--- src/rtl/l1_instr_fetch_ctrl.sv ---
// l1_instr_fetch_ctrl: fetch controller in front of the L1 instruction cache set.
// Looks up the addressed line (and the following line for a straddling fetch),
// refills missing lines from L2 one at a time, then re-looks-up and returns a
// 32-bit little-endian instruction.
// Optional feature macro: L1I_PERF_CNT_EN adds saturating hit/miss counters.
module l1_instr_fetch_ctrl #(
    parameter int unsigned block_size = 128,
    parameter int unsigned tag_size   = 9,
    parameter int unsigned idx_size   = 6
) (
    input  logic                               clk_i,
    input  logic                               rst_ni,
    input  logic                               fetch_req_i,
    input  logic [tag_size+idx_size+3:0]       fetch_addr_i,
    output logic                               fetch_ready_o,
    output logic                               instr_valid_o,
    output logic [31:0]                        instr_o,
    output logic [tag_size+idx_size-1:0]       set_tag_and_idx_o,
    output logic [block_size-1:0]              set_block_o,
    output logic                               set_we_o,
    output logic                               set_we_next_o,
    input  logic [block_size-1:0]              set_block_i,
    input  logic                               set_valid_i,
    input  logic [tag_size-1:0]                set_tag_i,
    input  logic [15:0]                        set_block_next_i,
    input  logic                               set_valid_next_i,
    input  logic [tag_size-1:0]                set_tag_next_i,
    output logic                               l2_req_o,
    output logic [tag_size+idx_size-1:0]       l2_addr_o,
    input  logic                               l2_ack_i,
`ifdef L1I_PERF_CNT_EN
    output logic [31:0]                        hit_cnt_o,
    output logic [31:0]                        miss_cnt_o,
`endif
    input  logic [block_size-1:0]              l2_block_i
);

    localparam int unsigned LINE_W = tag_size + idx_size;
    localparam int unsigned ADDR_W = LINE_W + 4;
    localparam int unsigned SEL_W  = $clog2(block_size);
    localparam logic [3:0]  STRADDLE_OFF = 4'(block_size / 8 - 2);

    typedef enum logic [2:0] {
        IDLE,
        LOOKUP,
        REFILL,
        WRITE,
        RESP
    } state_t;

    state_t                 state_q, state_d;
    logic [ADDR_W-1:0]      addr_q, addr_d;
    logic [LINE_W-1:0]      set_addr_q, set_addr_d;
    logic [block_size-1:0]  set_block_q, set_block_d;
    logic                   set_we_q, set_we_d;
    logic                   l2_req_q, l2_req_d;
    logic [LINE_W-1:0]      l2_addr_q, l2_addr_d;

    logic [3:0]             off;
    logic                   straddle;
    logic [LINE_W-1:0]      cur_line;
    logic [LINE_W-1:0]      nxt_line;
    logic                   hit_cur;
    logic                   hit_nxt;
    logic [SEL_W-1:0]       bit_sel;

    // Address decode and tag compare for the current and following line
    always_comb begin
        off      = addr_q[3:0] & 4'hE;
        straddle = (off == STRADDLE_OFF);
        cur_line = addr_q[ADDR_W-1:4];
        nxt_line = cur_line + LINE_W'(1);
        hit_cur  = set_valid_i && (set_tag_i == addr_q[ADDR_W-1 -: tag_size]);
        hit_nxt  = set_valid_next_i && (set_tag_next_i == nxt_line[LINE_W-1 -: tag_size]);
        bit_sel  = SEL_W'({off, 3'b000});
    end

    // Set address, write strobe and refill request are registered: the set sees
    // the address chosen here one cycle later, so after WRITE the re-lookup in
    // LOOKUP already reads the fetch line (with the new data written).
    always_comb begin
        state_d     = state_q;
        addr_d      = addr_q;
        set_addr_d  = set_addr_q;
        set_block_d = set_block_q;
        set_we_d    = 1'b0;
        l2_req_d    = l2_req_q;
        l2_addr_d   = l2_addr_q;
        unique case (state_q)
            IDLE: begin
                if (fetch_req_i) begin
                    addr_d     = fetch_addr_i;
                    set_addr_d = fetch_addr_i[ADDR_W-1:4];
                    state_d    = LOOKUP;
                end
            end
            LOOKUP: begin
                if (hit_cur && (!straddle || hit_nxt)) begin
                    state_d = RESP;
                end else begin
                    // current line always refilled first, next line on a later pass
                    l2_req_d  = 1'b1;
                    l2_addr_d = hit_cur ? nxt_line : cur_line;
                    state_d   = REFILL;
                end
            end
            REFILL: begin
                if (l2_ack_i) begin
                    l2_req_d    = 1'b0;
                    set_we_d    = 1'b1;
                    set_addr_d  = l2_addr_q;
                    set_block_d = l2_block_i;
                    state_d     = WRITE;
                end
            end
            WRITE: begin
                set_addr_d = cur_line;
                state_d    = LOOKUP;
            end
            RESP: begin
                state_d = IDLE;
            end
            default: begin
                state_d = IDLE;
            end
        endcase
    end

    // Controller state and registered set/L2 outputs
    always_ff @(posedge clk_i or negedge rst_ni) begin
        if (!rst_ni) begin
            state_q     <= IDLE;
            addr_q      <= '0;
            set_addr_q  <= '0;
            set_block_q <= '0;
            set_we_q    <= 1'b0;
            l2_req_q    <= 1'b0;
            l2_addr_q   <= '0;
        end else begin
            state_q     <= state_d;
            addr_q      <= addr_d;
            set_addr_q  <= set_addr_d;
            set_block_q <= set_block_d;
            set_we_q    <= set_we_d;
            l2_req_q    <= l2_req_d;
            l2_addr_q   <= l2_addr_d;
        end
    end

    // Instruction extraction during RESP, including the two-line straddle
    always_comb begin
        instr_o = '0;
        if (state_q == RESP) begin
            if (straddle) begin
                instr_o = {set_block_next_i, set_block_i[block_size-1 -: 16]};
            end else begin
                instr_o = set_block_i[bit_sel +: 32];
            end
        end
    end

    assign fetch_ready_o     = (state_q == IDLE);
    assign instr_valid_o     = (state_q == RESP);
    assign set_tag_and_idx_o = set_addr_q;
    assign set_block_o       = set_block_q;
    assign set_we_o          = set_we_q;
    assign set_we_next_o     = 1'b0;
    assign l2_req_o          = l2_req_q;
    assign l2_addr_o         = l2_addr_q;

`ifdef L1I_PERF_CNT_EN
    logic [31:0] hit_cnt_q, hit_cnt_d;
    logic [31:0] miss_cnt_q, miss_cnt_d;

    // Saturating counts of LOOKUP outcomes
    always_comb begin
        hit_cnt_d  = hit_cnt_q;
        miss_cnt_d = miss_cnt_q;
        if (state_q == LOOKUP && state_d == RESP && hit_cnt_q != '1) begin
            hit_cnt_d = hit_cnt_q + 32'd1;
        end
        if (state_q == LOOKUP && state_d == REFILL && miss_cnt_q != '1) begin
            miss_cnt_d = miss_cnt_q + 32'd1;
        end
    end

    // Counter registers
    always_ff @(posedge clk_i or negedge rst_ni) begin
        if (!rst_ni) begin
            hit_cnt_q  <= '0;
            miss_cnt_q <= '0;
        end else begin
            hit_cnt_q  <= hit_cnt_d;
            miss_cnt_q <= miss_cnt_d;
        end
    end

    assign hit_cnt_o  = hit_cnt_q;
    assign miss_cnt_o = miss_cnt_q;
`endif

endmodule

--- config.mk ---
export PLATFORM = asap7
export DESIGN_NAME = l1_instr_fetch_ctrl
export DESIGN_NICKNAME = d
export VERILOG_FILES = /design/src/rtl/l1_instr_fetch_ctrl.sv
export SDC_FILE = /design/constraint.sdc
export NUM_CORES = 1
export LEC_CHECK = 0
export ABC_CLOCK_PERIOD_IN_PS = 360
export CORE_ASPECT_RATIO = 1.25
export CORE_MARGIN = 2.5
export CORE_UTILIZATION = 45
export CORNER = BC
export DETAILED_ROUTE_END_ITERATION = 10
export DONT_BUFFER_PORTS = 1
export GPL_TIMING_DRIVEN = 0
export PLACE_DENSITY = 0.66
export SLEW_MARGIN = 30
export SYNTH_ARGS = -nofsm -noshare
export SYNTH_HDL_FRONTEND = slang
export SYNTH_SLANG_ARGS = --single-unit
--- constraint.sdc ---
# times in ps, capacitances in fF
create_clock -name clk_i -period 360 [get_ports clk_i]
set_input_delay 18 -clock clk_i [delete_from_list [all_inputs] [get_ports clk_i]]
set_output_delay 18 -clock clk_i [all_outputs]
set_load 10 [all_outputs]
Word-level counts from Yosys, hierarchy flattened
Index checks and enable logic that the tools add are counted.
- flip-flop bits (word level): 182
- input bits: 315
- output and inout port bits: 195
- logic and storage cells: 49
- $add $sub $neg: 1
- equality and inequality tests: 10
- shift operators: 1
- multiplexer cells: 15
- bitwise operators: 1
- reductions and logical operators: 14
- operators with widths (cell ; number):
    $shiftx A128 B8 Y32 ; 1
    $mux W32 ; 2
    $mux W15 ; 3
    $pmux W15 S3 ; 1
    $eq A9 B9 Y1 ; 2
    $add A15 B1 Y15 const B ; 1
    $pmux W3 S4 ; 1
    $mux W3 ; 3
    $reduce_and A2 Y1 ; 4
    $eq A3 B2 Y1 const B ; 2
    $eq A3 B3 Y1 const B ; 2
    $ne A2 B2 Y1 const B ; 3
    $reduce_and A3 Y1 ; 2
    $mux W1 ; 4
    $eq A3 B1 Y1 const B ; 1
    $logic_and A1 B1 Y1 ; 3
    $logic_not A3 Y1 ; 1
    $reduce_bool A3 Y1 ; 1
    $pmux W1 S2 ; 1
    $reduce_bool A2 Y1 ; 1
    $logic_not A1 Y1 ; 1
    $logic_or A1 B1 Y1 ; 1
    $not A1 Y1 ; 1

Longest topological paths before layout
Gate-level depths: netlist of run 1.
- word-level depth: 7
- mapped depth: 11
- depth with buffers taken out: 8

Worst setup path after synthesis of run 1
No wires, ideal clock.
- path kind: register to register
- start point: register addr_q[9]
- end point: register l2_addr_q[11] (netlist: l2_addr_o[11])
- setup time: 14.9 ps
- data arrival time: 298.6 ps
- required time: 345.1 ps
- path slack: 46.4 ps
- stages on the path, launching flop included: 11
- path buffers: 2
- clock period less this slack: 313.6 ps
- path through: DFFASRHQNx1 -> OR4x1 -> OR4x1 -> BUFx6f -> OR3x1 -> XNOR2x1 -> OR5x1 -> OA21x2 -> OAI21x1 -> BUFx6f -> AO221x2
- word-level cells in the longest chain between the ends: 7
- elaborated cells between the ends (all ways): 8
- classes of those cells: 1 x add/sub; 1 x eq/ne; 1 x mux; 1 x bitwise; 4 x reduce/logical
- RTL lines (element ; line ; RTL):
    start, declared ; 52 ; logic [ADDR_W-1:0] addr_q, addr_d;
    start signal, assigned ; 141 ; addr_q <= addr_d;
    $add A15 B1 Y15 (*) ; 72 ; nxt_line = cur_line + LINE_W'(1);
    $eq A9 B9 Y1 ; 74 ; hit_nxt = set_valid_next_i && (set_tag_next_i == nxt_line[LINE_W-1 -: tag_size]);
    $logic_and A1 B1 Y1 ; 74 ;
    $logic_or A1 B1 Y1 ; 98 ; if (hit_cur && (!straddle || hit_nxt)) begin
    $logic_and A1 B1 Y1 ; 98 ;
    $not A1 Y1 (no source line) ; n/a ;
    $reduce_and A2 Y1 (no source line) ; n/a ;
    end signal, assigned ; 146 ; l2_addr_q <= l2_addr_d;
    end, declared ; 57 ; logic [LINE_W-1:0] l2_addr_q, l2_addr_d;
Mark *: on every way between the ends. The rest lies on a longest branch, timed or not.
A chain may end at the register's enable or synchronous reset.

Worst setup path after layout of run 1
- start point: register addr_q[9]
- end point: register l2_addr_q[12] (netlist: l2_addr_o[12])
The elaborated chain is that of the path after synthesis.

==> metrics.md, run 1 <==
| Metric | Value |
|---|---|
| Worst Setup Slack, final | approximately 20 ps |
| Layout area overhead | 36.1% |
| Commonest non-fill, non-tap cell in the layout | BUFx2 |
| Worst EP required | between 400 and 500 ps |
| Post-synthesis sequential area ratio | 0.393 |
| Place WS | ~27 ps |
| Worst Tran Pin Value | 205 ps |
| Die area | 611 um^2 |
| Number of port buffers | 0 |
| Layout Utilization | 0.626 |
| Power Density | about 29000 nW/um^2 |
| Critical path's slowest cell | DFFASRHQNx1 |
| Final Max Slew Viols | 0 |
| HPWL Detailed | approximately 5000 um |
| Critical Path AT | around 380 ps |
| Initial DRC Count | between 300 and 400 |
| Worst-skew pair later-pin latency | 63 ps |
| CP delay by family, top | simple AND/OR/NAND/NOR gates |
| Gr usage total | 0.124 |
| Hold Path Class | in -> reg |
| Max Clock Freq | 2940 MHz |
| Cells after Synth | 1423 |
| Number of CTS-inserted buffers | 17 |
| Antenna viol nets, final | 0 |
| Most frequent CP cell | OR4x1 |
| Most frequent cells in the layout | BUFx2, INVx1, AO21x1 |
| TritonRoute pass-1 iters | 4 |
| CTS tree | built |
| Post-route cell area | 237 um^2 |
| Tmin final | approximately 340 ps |
| Tcrit/Tclk final | 0.945 |
| CTS Sinks | between 150 and 200 |
| Synth area leader | DFFASRHQNx1 |
| Die Width | ~23 um |
| Core area | 379 um^2 |
| Total Wirelength | around 7200 um |
| Crit path max fanout | 10 |
| Mapped Area | ~170 um^2 |
| # DRC | 0 |
| Sw Ratio | 0.496 |
| CTS Buffer Depth | 2 |
| Comb power frac | 0.661 |
| Final Hold Viols | 0 |
| Unrepaired setup endpoints after global routing | no |
| Crit Path Category | reg -> reg |
| CTS H-tree depth | 4 |
| Pin count of the biggest net entering global routing | around 140 |
| Max cap viols | 0 |
| IO Count | just over 500 |
| Synth Register Bits | 181 |
| Yosys top cell area share | 0.393 |
| Die H | about 27 um |
| Outcome | completed |
| CP max stage delay | 58 ps |
| Seq pwr share | 0.209 |
| Placed cell areas | approximately 190 um^2 |
| Initial Utilization | 0.460 |
| Worst-path clk slew | ~12 ps |
| Final GP Congestion | just over 0.6 |
| Pleak | around 130 nW |
| Congestion Overflow GR | 0 |
| Antenna diodes | 0 |
| First-pass GRT wire length | just over 9000 um |
| Sw power | 3.42 mW |
| Vias in the first global route | between 10000 and 15000 |
| Avg WL per Cell | just over 3 um |
| Synth warn | 1 |
| Setup repair bufs after CTS | 0 |
| Hold slack | 1.34 ps |
| Worst clock skew | ~7.5 ps |
| CP endpoint kind | register |
| Fill cell count | around 1700 |
| Clk pwr share | 0.130 |
| Row count | 80 |
| Crit-path cells | OR4x1 -> OR3x1 -> OR4x1 -> OA211x2 -> OR5x1 -> OA21x2 -> OAI21x1 -> BUFx6f -> AO221x2 |
| Post-synth cell types | 32 |
| Final nets | 2492 |
| Synth area leaders | DFFASRHQNx1, OA211x2, AO21x1, AND2x2, NAND2x1 |
| CP Launch Type | register |
| Buf/Inv on CP | 1 |
| Internal power | approximately 3.5 mW |
| Clock tree root buffer cell | BUFx8 |
| Relative slew margins | 0.360 |
| Setup TNS | 0 ps |
| Via density | 7.24 |
| Area occupied by registers | around 69 um^2 |
| Area occupied by multi-input gates | roughly 85 um^2 |
| Share of layout cells above drive strength 1 | 0.492 |
| Peak VDD IR | approximately 0.010 V |
| Vias | 17024 |
| Syn avg cell area | ~0.12 um^2 |
| # setup viols final | 0 |
tightest hold or removal path, cell delays in order:
cell    delay (ps)
BUFx2           11
AND2x2          14
BUFx2           12
AO21x1          12
BUFx2           13
state kept, by name, summed over array words and instances, names as in the netlist:
register           flops
state_q                3
set_block_o          128
set_tag_and_idx_o     15
set_we_o               1
l2_req_o               1
addr_q                18
l2_addr_o             15
layer usage:
metal	up-vias	GRT usage	wire, um
M1	5890	-	-
M2	8835	0.226	1920
M3	1912	0.237	3310
M4	379	0.0976	1400
M5	8	0.0550	568
M6	0	0	4
M7	-	0	0
synthesized netlist by cell type (all sizes together):
library cell	number
INV	272
AO21	185
DFFASRHQN	181
AND2	153
NAND2	144
OA211	144
BUF	112
OAI21	56
OA21	38
NOR2	31
AND3	28
XOR2	19
AO221	11
OR2	11
OR3	11
XNOR2	10
OR4	5
AOI221	3
AND4	2
OR5	2
AO22	1
NOR3	1
OAI22	1
TIEHI	1
TIELO	1
power by group through the flow:
stage / Clock [mW] / Sequential, mW / Combinational [mW]
after floorplan: 0 / 1.42 / 3.54
after global placement: 0 / 1.44 / 3.92
after global routing: 0.921 / 1.45 / 4.69
final: 0.897 / 1.44 / 4.56
after detailed placement: 0 / 1.44 / 3.94
after CTS: 0.893 / 1.43 / 4.37
cell families (layout without fill, tap and decap cells):
logic type                after synthesis  in the layout  share of synthesized area
xor gates and xnor gates               29             29                     0.0268
other                                   2            182                   0.000501
and+or+nand+nor                       388            388                      0.196
DFF                                   181            181                      0.393
AOI/OAI and AO/OA                     439            439                      0.263
buffers and inverters                 384            971                      0.120
stage by stage:
step,power [mW],std cells
floorplan,4.97,1603
global placement,5.36,1763
detailed placement,5.38,1763
CTS,6.69,2156
global route,7.06,2350
finish,6.90,2350
final cells by class:
class | count | area share
inverter | 272 | 0.0501
timing repair buffer | 555 | 0.173
clock inverter | 15 | 0.0169
sequential | 181 | 0.289
buffer | 112 | 0.0382
tap | 160 | 0.0197
tie | 182 | 0.0335
clock buffer | 17 | 0.0224
multi-input combinational | 856 | 0.357
what timing repair did:
item | 4_1_cts | 5_1_grt
hold buffers | 361 | 192
endpoints found under the setup margin | 0 | 0
hold endpoints to repair | 345 | 110
path summary, 6_finish.rpt:
check                                            from                           to  slack (ps)  cells past startpoint
worst max-delay path            addr_q[9]$_DFFE_PN0P_    l2_addr_o[12]$_DFFE_PN0P_          20                      9
worst min-delay path                   l2_block_i[48]  set_block_o[48]$_DFFE_PN0P_           1                      5
worst max register to register  addr_q[9]$_DFFE_PN0P_    l2_addr_o[12]$_DFFE_PN0P_          20                      9
worst min register to register   l2_req_o$_DFFE_PN0P_         l2_req_o$_DFFE_PN0P_          39                      1
max in group asynchronous                      rst_ni       addr_q[13]$_DFFE_PN0P_         254                      6
min in group asynchronous                      rst_ni  set_block_o[53]$_DFFE_PN0P_           6                      5
Note: power is estimated with default switching activity, not from simulation.
==> run 2: changes to the inputs <==
- PLACE_DENSITY: 0.66 -> default
==> run 2 against run 1 <==
  * The flow now finishes with violations (negative hold slack)
  * Sequential power hardly changed
  * Largest cell class unchanged
  * Sequential share of layout area is 0.21 points higher
  * Non-clock buffer count is 13 lower
  * Combinational power hardly changed
  * Clock power is 2% lower
  * Largest power group unchanged
  * Worst hold slack worse by 2.1 ps
  * Cell area is 0.72% lower
  * Critical path depth is 1 higher
==> metrics.md, run 2 (synthesis results as in run 1) <==
| Metric | Value |
|---|---|
| Outcome | finished with violations |
| Failing checks | negative hold slack |
| Hold Path Class | in -> reg |
| Final Hold Viols | 1 (+1) |
| Crit Path Category | reg -> reg |
| Pin count of the biggest net entering global routing | 135 (-0.74%) |
| HPWL Detailed | 5160 um (+2.0%) |
| Hold endpoint | set_block_o[91]$_DFFE_PN0P_ |
| Congestion Overflow GR | 0 (unchanged) |
| Worst Tran Pin Value | 167 ps (-37.7 ps) |
| Final Max Slew Viols | 0 (unchanged) |
| Worst Setup Slack, final | 21.0 ps (+1.24 ps) |
| CTS H-tree depth | 4 (unchanged) |
| Most frequent cells in the layout | BUFx2, INVx1, AO21x1 |
| Total Wirelength | 6940 um (-3.7%) |
| Worst-path clk slew | 15 ps (+3 ps) |
| Hold slack | -0.741 ps (-2.08 ps) |
| M2 WL | 1940 um (+0.73%) |
| Crit-path cells | OR4x1 -> OR4x1 -> BUFx6f -> OR3x1 -> XNOR2x1 -> OR5x1 -> OA21x2 -> OAI21x1 -> BUFx6f -> AO221x2 |
| First-pass GRT wire length | 9150 um (-0.40%) |
| Worst EP required | 404 ps (about the same) |
| Die H | 27.0 um (unchanged) |
| Number of CTS-inserted buffers | 17 (unchanged) |
| Crit path max fanout | 10 (unchanged) |
| Row count | 80 (unchanged) |
| # setup viols final | 0 (unchanged) |
| Clock tree root buffer cell | BUFx8 |
| Critical Path AT | 383 ps (about the same) |
| Final nets | 2479 (-0.52%) |
| Worst R2R Path Depth | 10 (+1) |
| WL M4 | 1330 um (-5.3%) |
| # DRC | 0 (unchanged) |
| Max cap viols | 0 (unchanged) |
| Setup repair bufs after CTS | 0 (unchanged) |
| Avg WL per Cell | 2.97 um (-3.2%) |
| CP endpoint kind | register |
| Antenna diodes | 0 (unchanged) |
| Final GP Congestion | 0.613 (-1.4%) |
| CTS tree | built |
| Worst R2R Start | addr_q[9]$_DFFE_PN0P_ |
| Worst-skew pair later-pin latency | 61 ps (-2 ps) |
| CTS Sinks | 181 (unchanged) |
| Die Width | 22.6 um (unchanged) |
| Worst clock skew | 6.09 ps (-1.45 ps) |
| Initial Utilization | 0.460 (unchanged) |
| Layout area overhead | 35.1% |
| CP max stage delay | 57 ps (about the same) |
| IO Count | 510 (unchanged) |
| Die area | 611 um^2 (unchanged) |
| Setup slack, reg-to-reg | 21 ps (about the same) |
| Core area | 379 um^2 (unchanged) |
| Worst r2r dst | l2_addr_o[12]$_DFFE_PN0P_ |
| Place WS | 25.3 ps (-1.68 ps) |
| Critical path's slowest cell | DFFASRHQNx1 |
| Max Clock Freq | 2950 MHz (+0.37%) |
| CP Launch Type | register |
| Vias | 16692 (-2.0%) |
| Share of layout cells above drive strength 1 | 0.489 (-0.00303) |
| Unrepaired setup endpoints after global routing | no |
| Power Density | 29000 nW/um^2 (about the same) |
| CTS Buffer Depth | 2 (unchanged) |
| Commonest non-fill, non-tap cell in the layout | BUFx2 |
| Hold path start | l2_block_i[91] |
| Antenna viol nets, final | 0 (unchanged) |
| Peak VDD IR | 0.00917 V (-8.6%) |
| Pleak | 127 nW (-0.70%) |
| TritonRoute pass-1 iters | 4 (unchanged) |
| Initial DRC Count | 388 (-0.26%) |
| Number of port buffers | 0 (unchanged) |
| Routed M3 length | 3140 um (-5.0%) |
| Hold Crit Depth | 5 (unchanged) |
| Tcrit/Tclk final | 0.942 (-0.00344) |
| Vias in the first global route | 13909 (-2.1%) |
| Max FFs per register | 128 (unchanged) |
| Via density | 7.14 (-1.4%) |
| Setup TNS | 0 ps (unchanged) |
| Gr usage total | 0.125 (+0.000345) |
| Tmin final | 339 ps (-1.24 ps) |
| Relative slew margins | 0.478 (+0.118) |
-- run 2: worst max-delay path, delay by kind of cell, from the launching register on --
kind / cells / cell delay (ps)
AOI/OAI and AO/OA: 3 / 68
xor gates and xnor gates: 1 / 17
buffers and inverters: 2 / 38
DFF: 1 / 57
and+or+nand+nor: 4 / 136
-- run 2: where the power goes --
part	switching [mW]	total [mW]	internal (mW)
sequential	0.144	1.43	1.29
combinational	2.82	4.54	1.71
clock	0.369	0.883	0.514
-- run 2: per-stage QoR --
stage                     utilization  std cells  hold slack (ps)  cell area (um^2)  total power, mW
after floorplan                     -       1603             1.10               182             4.97
after CTS                       0.587       2157            -32.4               222             6.70
after global routing            0.622       2337           -0.426               236             7.03
after global placement          0.493       1763             9.18               187             5.37
final                           0.622       2337           -0.741               236             6.85
after detailed placement        0.493       1763             9.71               187             5.39
-- run 2: timing repair --
action                                  CTS  global route
hold buffers                            362           179
endpoints found under the setup margin    0             0
hold endpoints to repair                344           126
-- run 2: cell type report --
class	instances	area (um^2)
fill	1928	143
multi-input combinational	856	84.8
sequential	181	68.6
timing repair buffer	542	39.9
inverter	272	11.9
buffer	112	9.07
tie	182	7.96
clock buffer	20	6.01
tap	160	4.67
clock inverter	12	2.81
-- run 2: worst max-delay path by stage --
stage                                           end  slack (ps)  depth (start not counted)             startpoint
after CTS                 l2_addr_o[11]$_DFFE_PN0P_          24                         10  addr_q[9]$_DFFE_PN0P_
final                     l2_addr_o[12]$_DFFE_PN0P_          21                         10  addr_q[9]$_DFFE_PN0P_
after detailed placement  l2_addr_o[11]$_DFFE_PN0P_          25                         10  addr_q[9]$_DFFE_PN0P_
after floorplan           l2_addr_o[11]$_DFFE_PN0P_          46                         10  addr_q[9]$_DFFE_PN0P_
after global placement    l2_addr_o[11]$_DFFE_PN0P_          26                         10  addr_q[9]$_DFFE_PN0P_
after global routing      l2_addr_o[12]$_DFFE_PN0P_          15                         10  addr_q[9]$_DFFE_PN0P_
-- run 2: per-layer routing --
| layer | vias up | global-route usage |
|---|---|---|
| M3 | 1688 | 0.237 |
| M7 | - | 0 |
| M6 | 0 | 0.000198 |
| M4 | 347 | 0.102 |
| M5 | 2 | 0.0591 |
| M2 | 8792 | 0.221 |
| M1 | 5863 | - |
==> run 3: changes to the inputs <==
- ABC_CLOCK_PERIOD_IN_PS: 360 -> 410
- GPL_TIMING_DRIVEN: 0 -> default
- clock period: 360 -> 410 ps (I/O delays scaled with it)
==> run 3 against run 2 <==
  * The flow still finishes with violations (negative hold slack)
  * First-iteration DRC count grew 18%
  * Clock skew grew 2.3 ps
  * Sequential cell count did not move
  * Worst hold slack better by 0.53 ps
  * Maximum frequency decreased by 7.3%
  * Count of clock-buffer cells in the layout is 3 lower
  * Global-route usage decreased by 1.5 points
  * Cell area decreased by 3.3%
  * Total power shrank 15%
  * Critical path type unchanged
  * Largest power group unchanged
==> metrics.md, run 3 (synthesis results as in run 1) <==
| Metric | Value |
|---|---|
| Outcome | finished with violations |
| Failing checks | negative hold slack |
| HPWL Detailed | 4390 um (-15%) |
| Worst clock skew | 8.40 ps (+2.31 ps) |
| CP delay by family, top | simple AND/OR/NAND/NOR gates |
| Layout area overhead | 30.6% |
| Final Hold Viols | 3 (+2) |
| Most frequent CP cell | OR4x1 |
| Setup slack, reg-to-reg | 44 ps (+23 ps) |
| # DRC | 0 (unchanged) |
| Worst R2R Start | addr_q[7]$_DFFE_PN0P_ |
| Power Density | 25400 nW/um^2 (-12%) |
| Die Width | 22.6 um (unchanged) |
| Tmin final | 366 ps (+26.7 ps) |
| Critical path's slowest cell | DFFASRHQNx1 |
| Crit path depth | 8 (-2) |
| Commonest non-fill, non-tap cell in the layout | BUFx2 |
| Pin count of the biggest net entering global routing | 138 (+2.2%) |
| CP endpoint kind | register |
| Worst EP required | 452 ps (+48 ps) |
| Place WS | 53.5 ps (+28.2 ps) |
| Peak VDD IR | 0.00877 V (-4.4%) |
| Tcrit/Tclk final | 0.892 (-0.0498) |
| Hold slack | -0.208 ps (+0.534 ps) |
| Total Wirelength | 6120 um (-12%) |
| CTS Buffer Depth | 2 (unchanged) |
| Crit Path Category | reg -> reg |
| Congestion Overflow GR | 0 (unchanged) |
| Worst R2R Path Depth | 8 (-2) |
| Worst-skew pair later-pin latency | 63 ps (+2 ps) |
| Hold Path Class | in -> reg |
| Placed cell areas | 180 um^2 (-3.8%) |
| Most frequent cells in the layout | BUFx2, INVx1, AO21x1 |
| Initial Utilization | 0.460 (unchanged) |
| Pleak | 120 nW (-5.1%) |
| Number of port buffers | 0 (unchanged) |
| IO Count | 510 (unchanged) |
| Max Clock Freq | 2730 MHz (-7.3%) |
| Unrepaired setup endpoints after global routing | no |
| Worst-path clk slew | 15 ps (about the same) |
| Worst setup path end | l2_addr_o[9]$_DFFE_PN0P_ |
| Total power | 5.80 mW (-15%) |
| Relative slew margins | 0.375 (-0.102) |
| Via density | 6.96 (-2.6%) |
| Worst r2r dst | l2_addr_o[9]$_DFFE_PN0P_ |
| CP Launch Type | register |
| Final nets | 2376 (-4.2%) |
| # setup viols final | 0 (unchanged) |
| Gr usage total | 0.110 (-0.0150) |
| Vias in the first global route | 13306 (-4.3%) |
| Area occupied by registers | 68.6 um^2 (unchanged) |
| Row count | 80 (unchanged) |
| Antenna viol nets, final | 0 (unchanged) |
| Core area | 379 um^2 (unchanged) |
| Setup TNS | 0 ps (unchanged) |
| Worst Tran Pin Value | 200 ps (+32.8 ps) |
| Clock tree root buffer cell | BUFx8 |
| Max FFs per register | 128 (unchanged) |
| Final Max Slew Viols | 0 (unchanged) |
| Antenna diodes | 0 (unchanged) |
| Crit. Startpoint | addr_q[7]$_DFFE_PN0P_ |
| CTS Sinks | 181 (unchanged) |
| Post-route cell area | 228 um^2 (-3.3%) |
| Die area | 611 um^2 (unchanged) |
| Setup repair bufs after CTS | 0 (unchanged) |
| Final GP Congestion | 0.586 (-4.3%) |
| CTS tree | built |
| Number of CTS-inserted buffers | 17 (unchanged) |
| First-pass GRT wire length | 8220 um (-10%) |
| Crit-path cells | OR4x1 -> OR4x1 -> OR3x1 -> XNOR2x1 -> OR5x1 -> OA21x2 -> OAI21x1 -> AO221x2 |
| Buf/Inv on CP | 0 (-2) |
| Area occupied by multi-input gates | 84.8 um^2 (about the same) |
| Critical Path AT | 408 ps (+25 ps) |
| CP max stage delay | 60 ps (+3 ps) |
| Crit path max fanout | 16 (+6) |
| TritonRoute pass-1 iters | 4 (unchanged) |
| Avg WL per Cell | 2.74 um (-7.7%) |
| Die H | 27.0 um (unchanged) |
| Share of layout cells above drive strength 1 | 0.465 (-0.0244) |
| Vias | 15543 (-6.9%) |
| Worst Setup Slack, final | 44.4 ps (+23.3 ps) |
| Max cap viols | 0 (unchanged) |
| CTS H-tree depth | 4 (unchanged) |
| Initial DRC Count | 458 (+18%) |
| Fill cell count | 1872 (-2.9%) |
==> run 3: cell types whose count changed in the layout (fill, tap and decap cells not counted), moves of 2 or more <==
cell	before	now
INVx4	2	0
BUFx6f	8	4
CKINVDCx8	2	5
BUFx2	634	530
BUFx4f	5	0
BUFx12	3	0
BUFx3	4	15
==> run 3: worst register-to-register path, stage delays in order (launching register included) <==
cell         delay [ps]
DFFASRHQNx1          60
OR4x1                42
OR4x1                49
OR3x1                34
XNOR2x1              17
OR5x1                42
OA21x2               23
OAI21x1              41
AO221x2              38
==> run 3: per-layer routing <==
layer / GRT usage / wire length (um)
M7: 0 / 0
M6: 0 / 0
M5: 0.0611 / 531
M4: 0.0952 / 1220
M3: 0.200 / 2690
M2: 0.191 / 1680
==> run 3: worst min path at each step <==
stage / startpoint / end / slack, ps / depth (start not counted)
floorplan: rst_ni / addr_q[10]$_DFFE_PN0P_ / 4 / 0
global placement: rst_ni / set_block_o[90]$_DFFE_PN0P_ / 12 / 0
detailed placement: rst_ni / set_block_o[89]$_DFFE_PN0P_ / 12 / 0
CTS: l2_block_i[87] / set_block_o[87]$_DFFE_PN0P_ / -29 / 2
global route: l2_block_i[99] / set_block_o[99]$_DFFE_PN0P_ / -0.08 / 5
finish: l2_block_i[97] / set_block_o[97]$_DFFE_PN0P_ / -0.2 / 5
==> run 3: repair_timing <==
item	4_1_cts	5_1_grt
endpoints found under the setup margin	0	0
hold buffers	342	189
endpoints found under the hold margin	344	113
==> run 3: metrics by stage <==
step / std cells / util
after CTS: 2044 / 0.564
after global routing: 2234 / 0.601
after global placement: 1670 / 0.475
after floorplan: 1603 / -
after detailed placement: 1670 / 0.475
final: 2234 / 0.601
==> run 3: report_power, final <==
group	total, mW	internal [mW]	switching, mW	leakage [nW]
clock network	0.760	0.416	0.344	7.05
registers	1.32	1.13	0.196	20.8
logic	3.71	1.43	2.28	92.3
total	5.80	2.97	2.82	120
==> run 3: cell type report <==
cell class	instances	area share
Clock buffer	17	0.0233
Timing Repair Buffer	551	0.180
Multi-Input combinational cell	856	0.372
Sequential cell	181	0.301
Tie cell	182	0.0349
Tap cell	160	0.0205
Inverter	272	0.0523
Clock inverter	15	0.0160
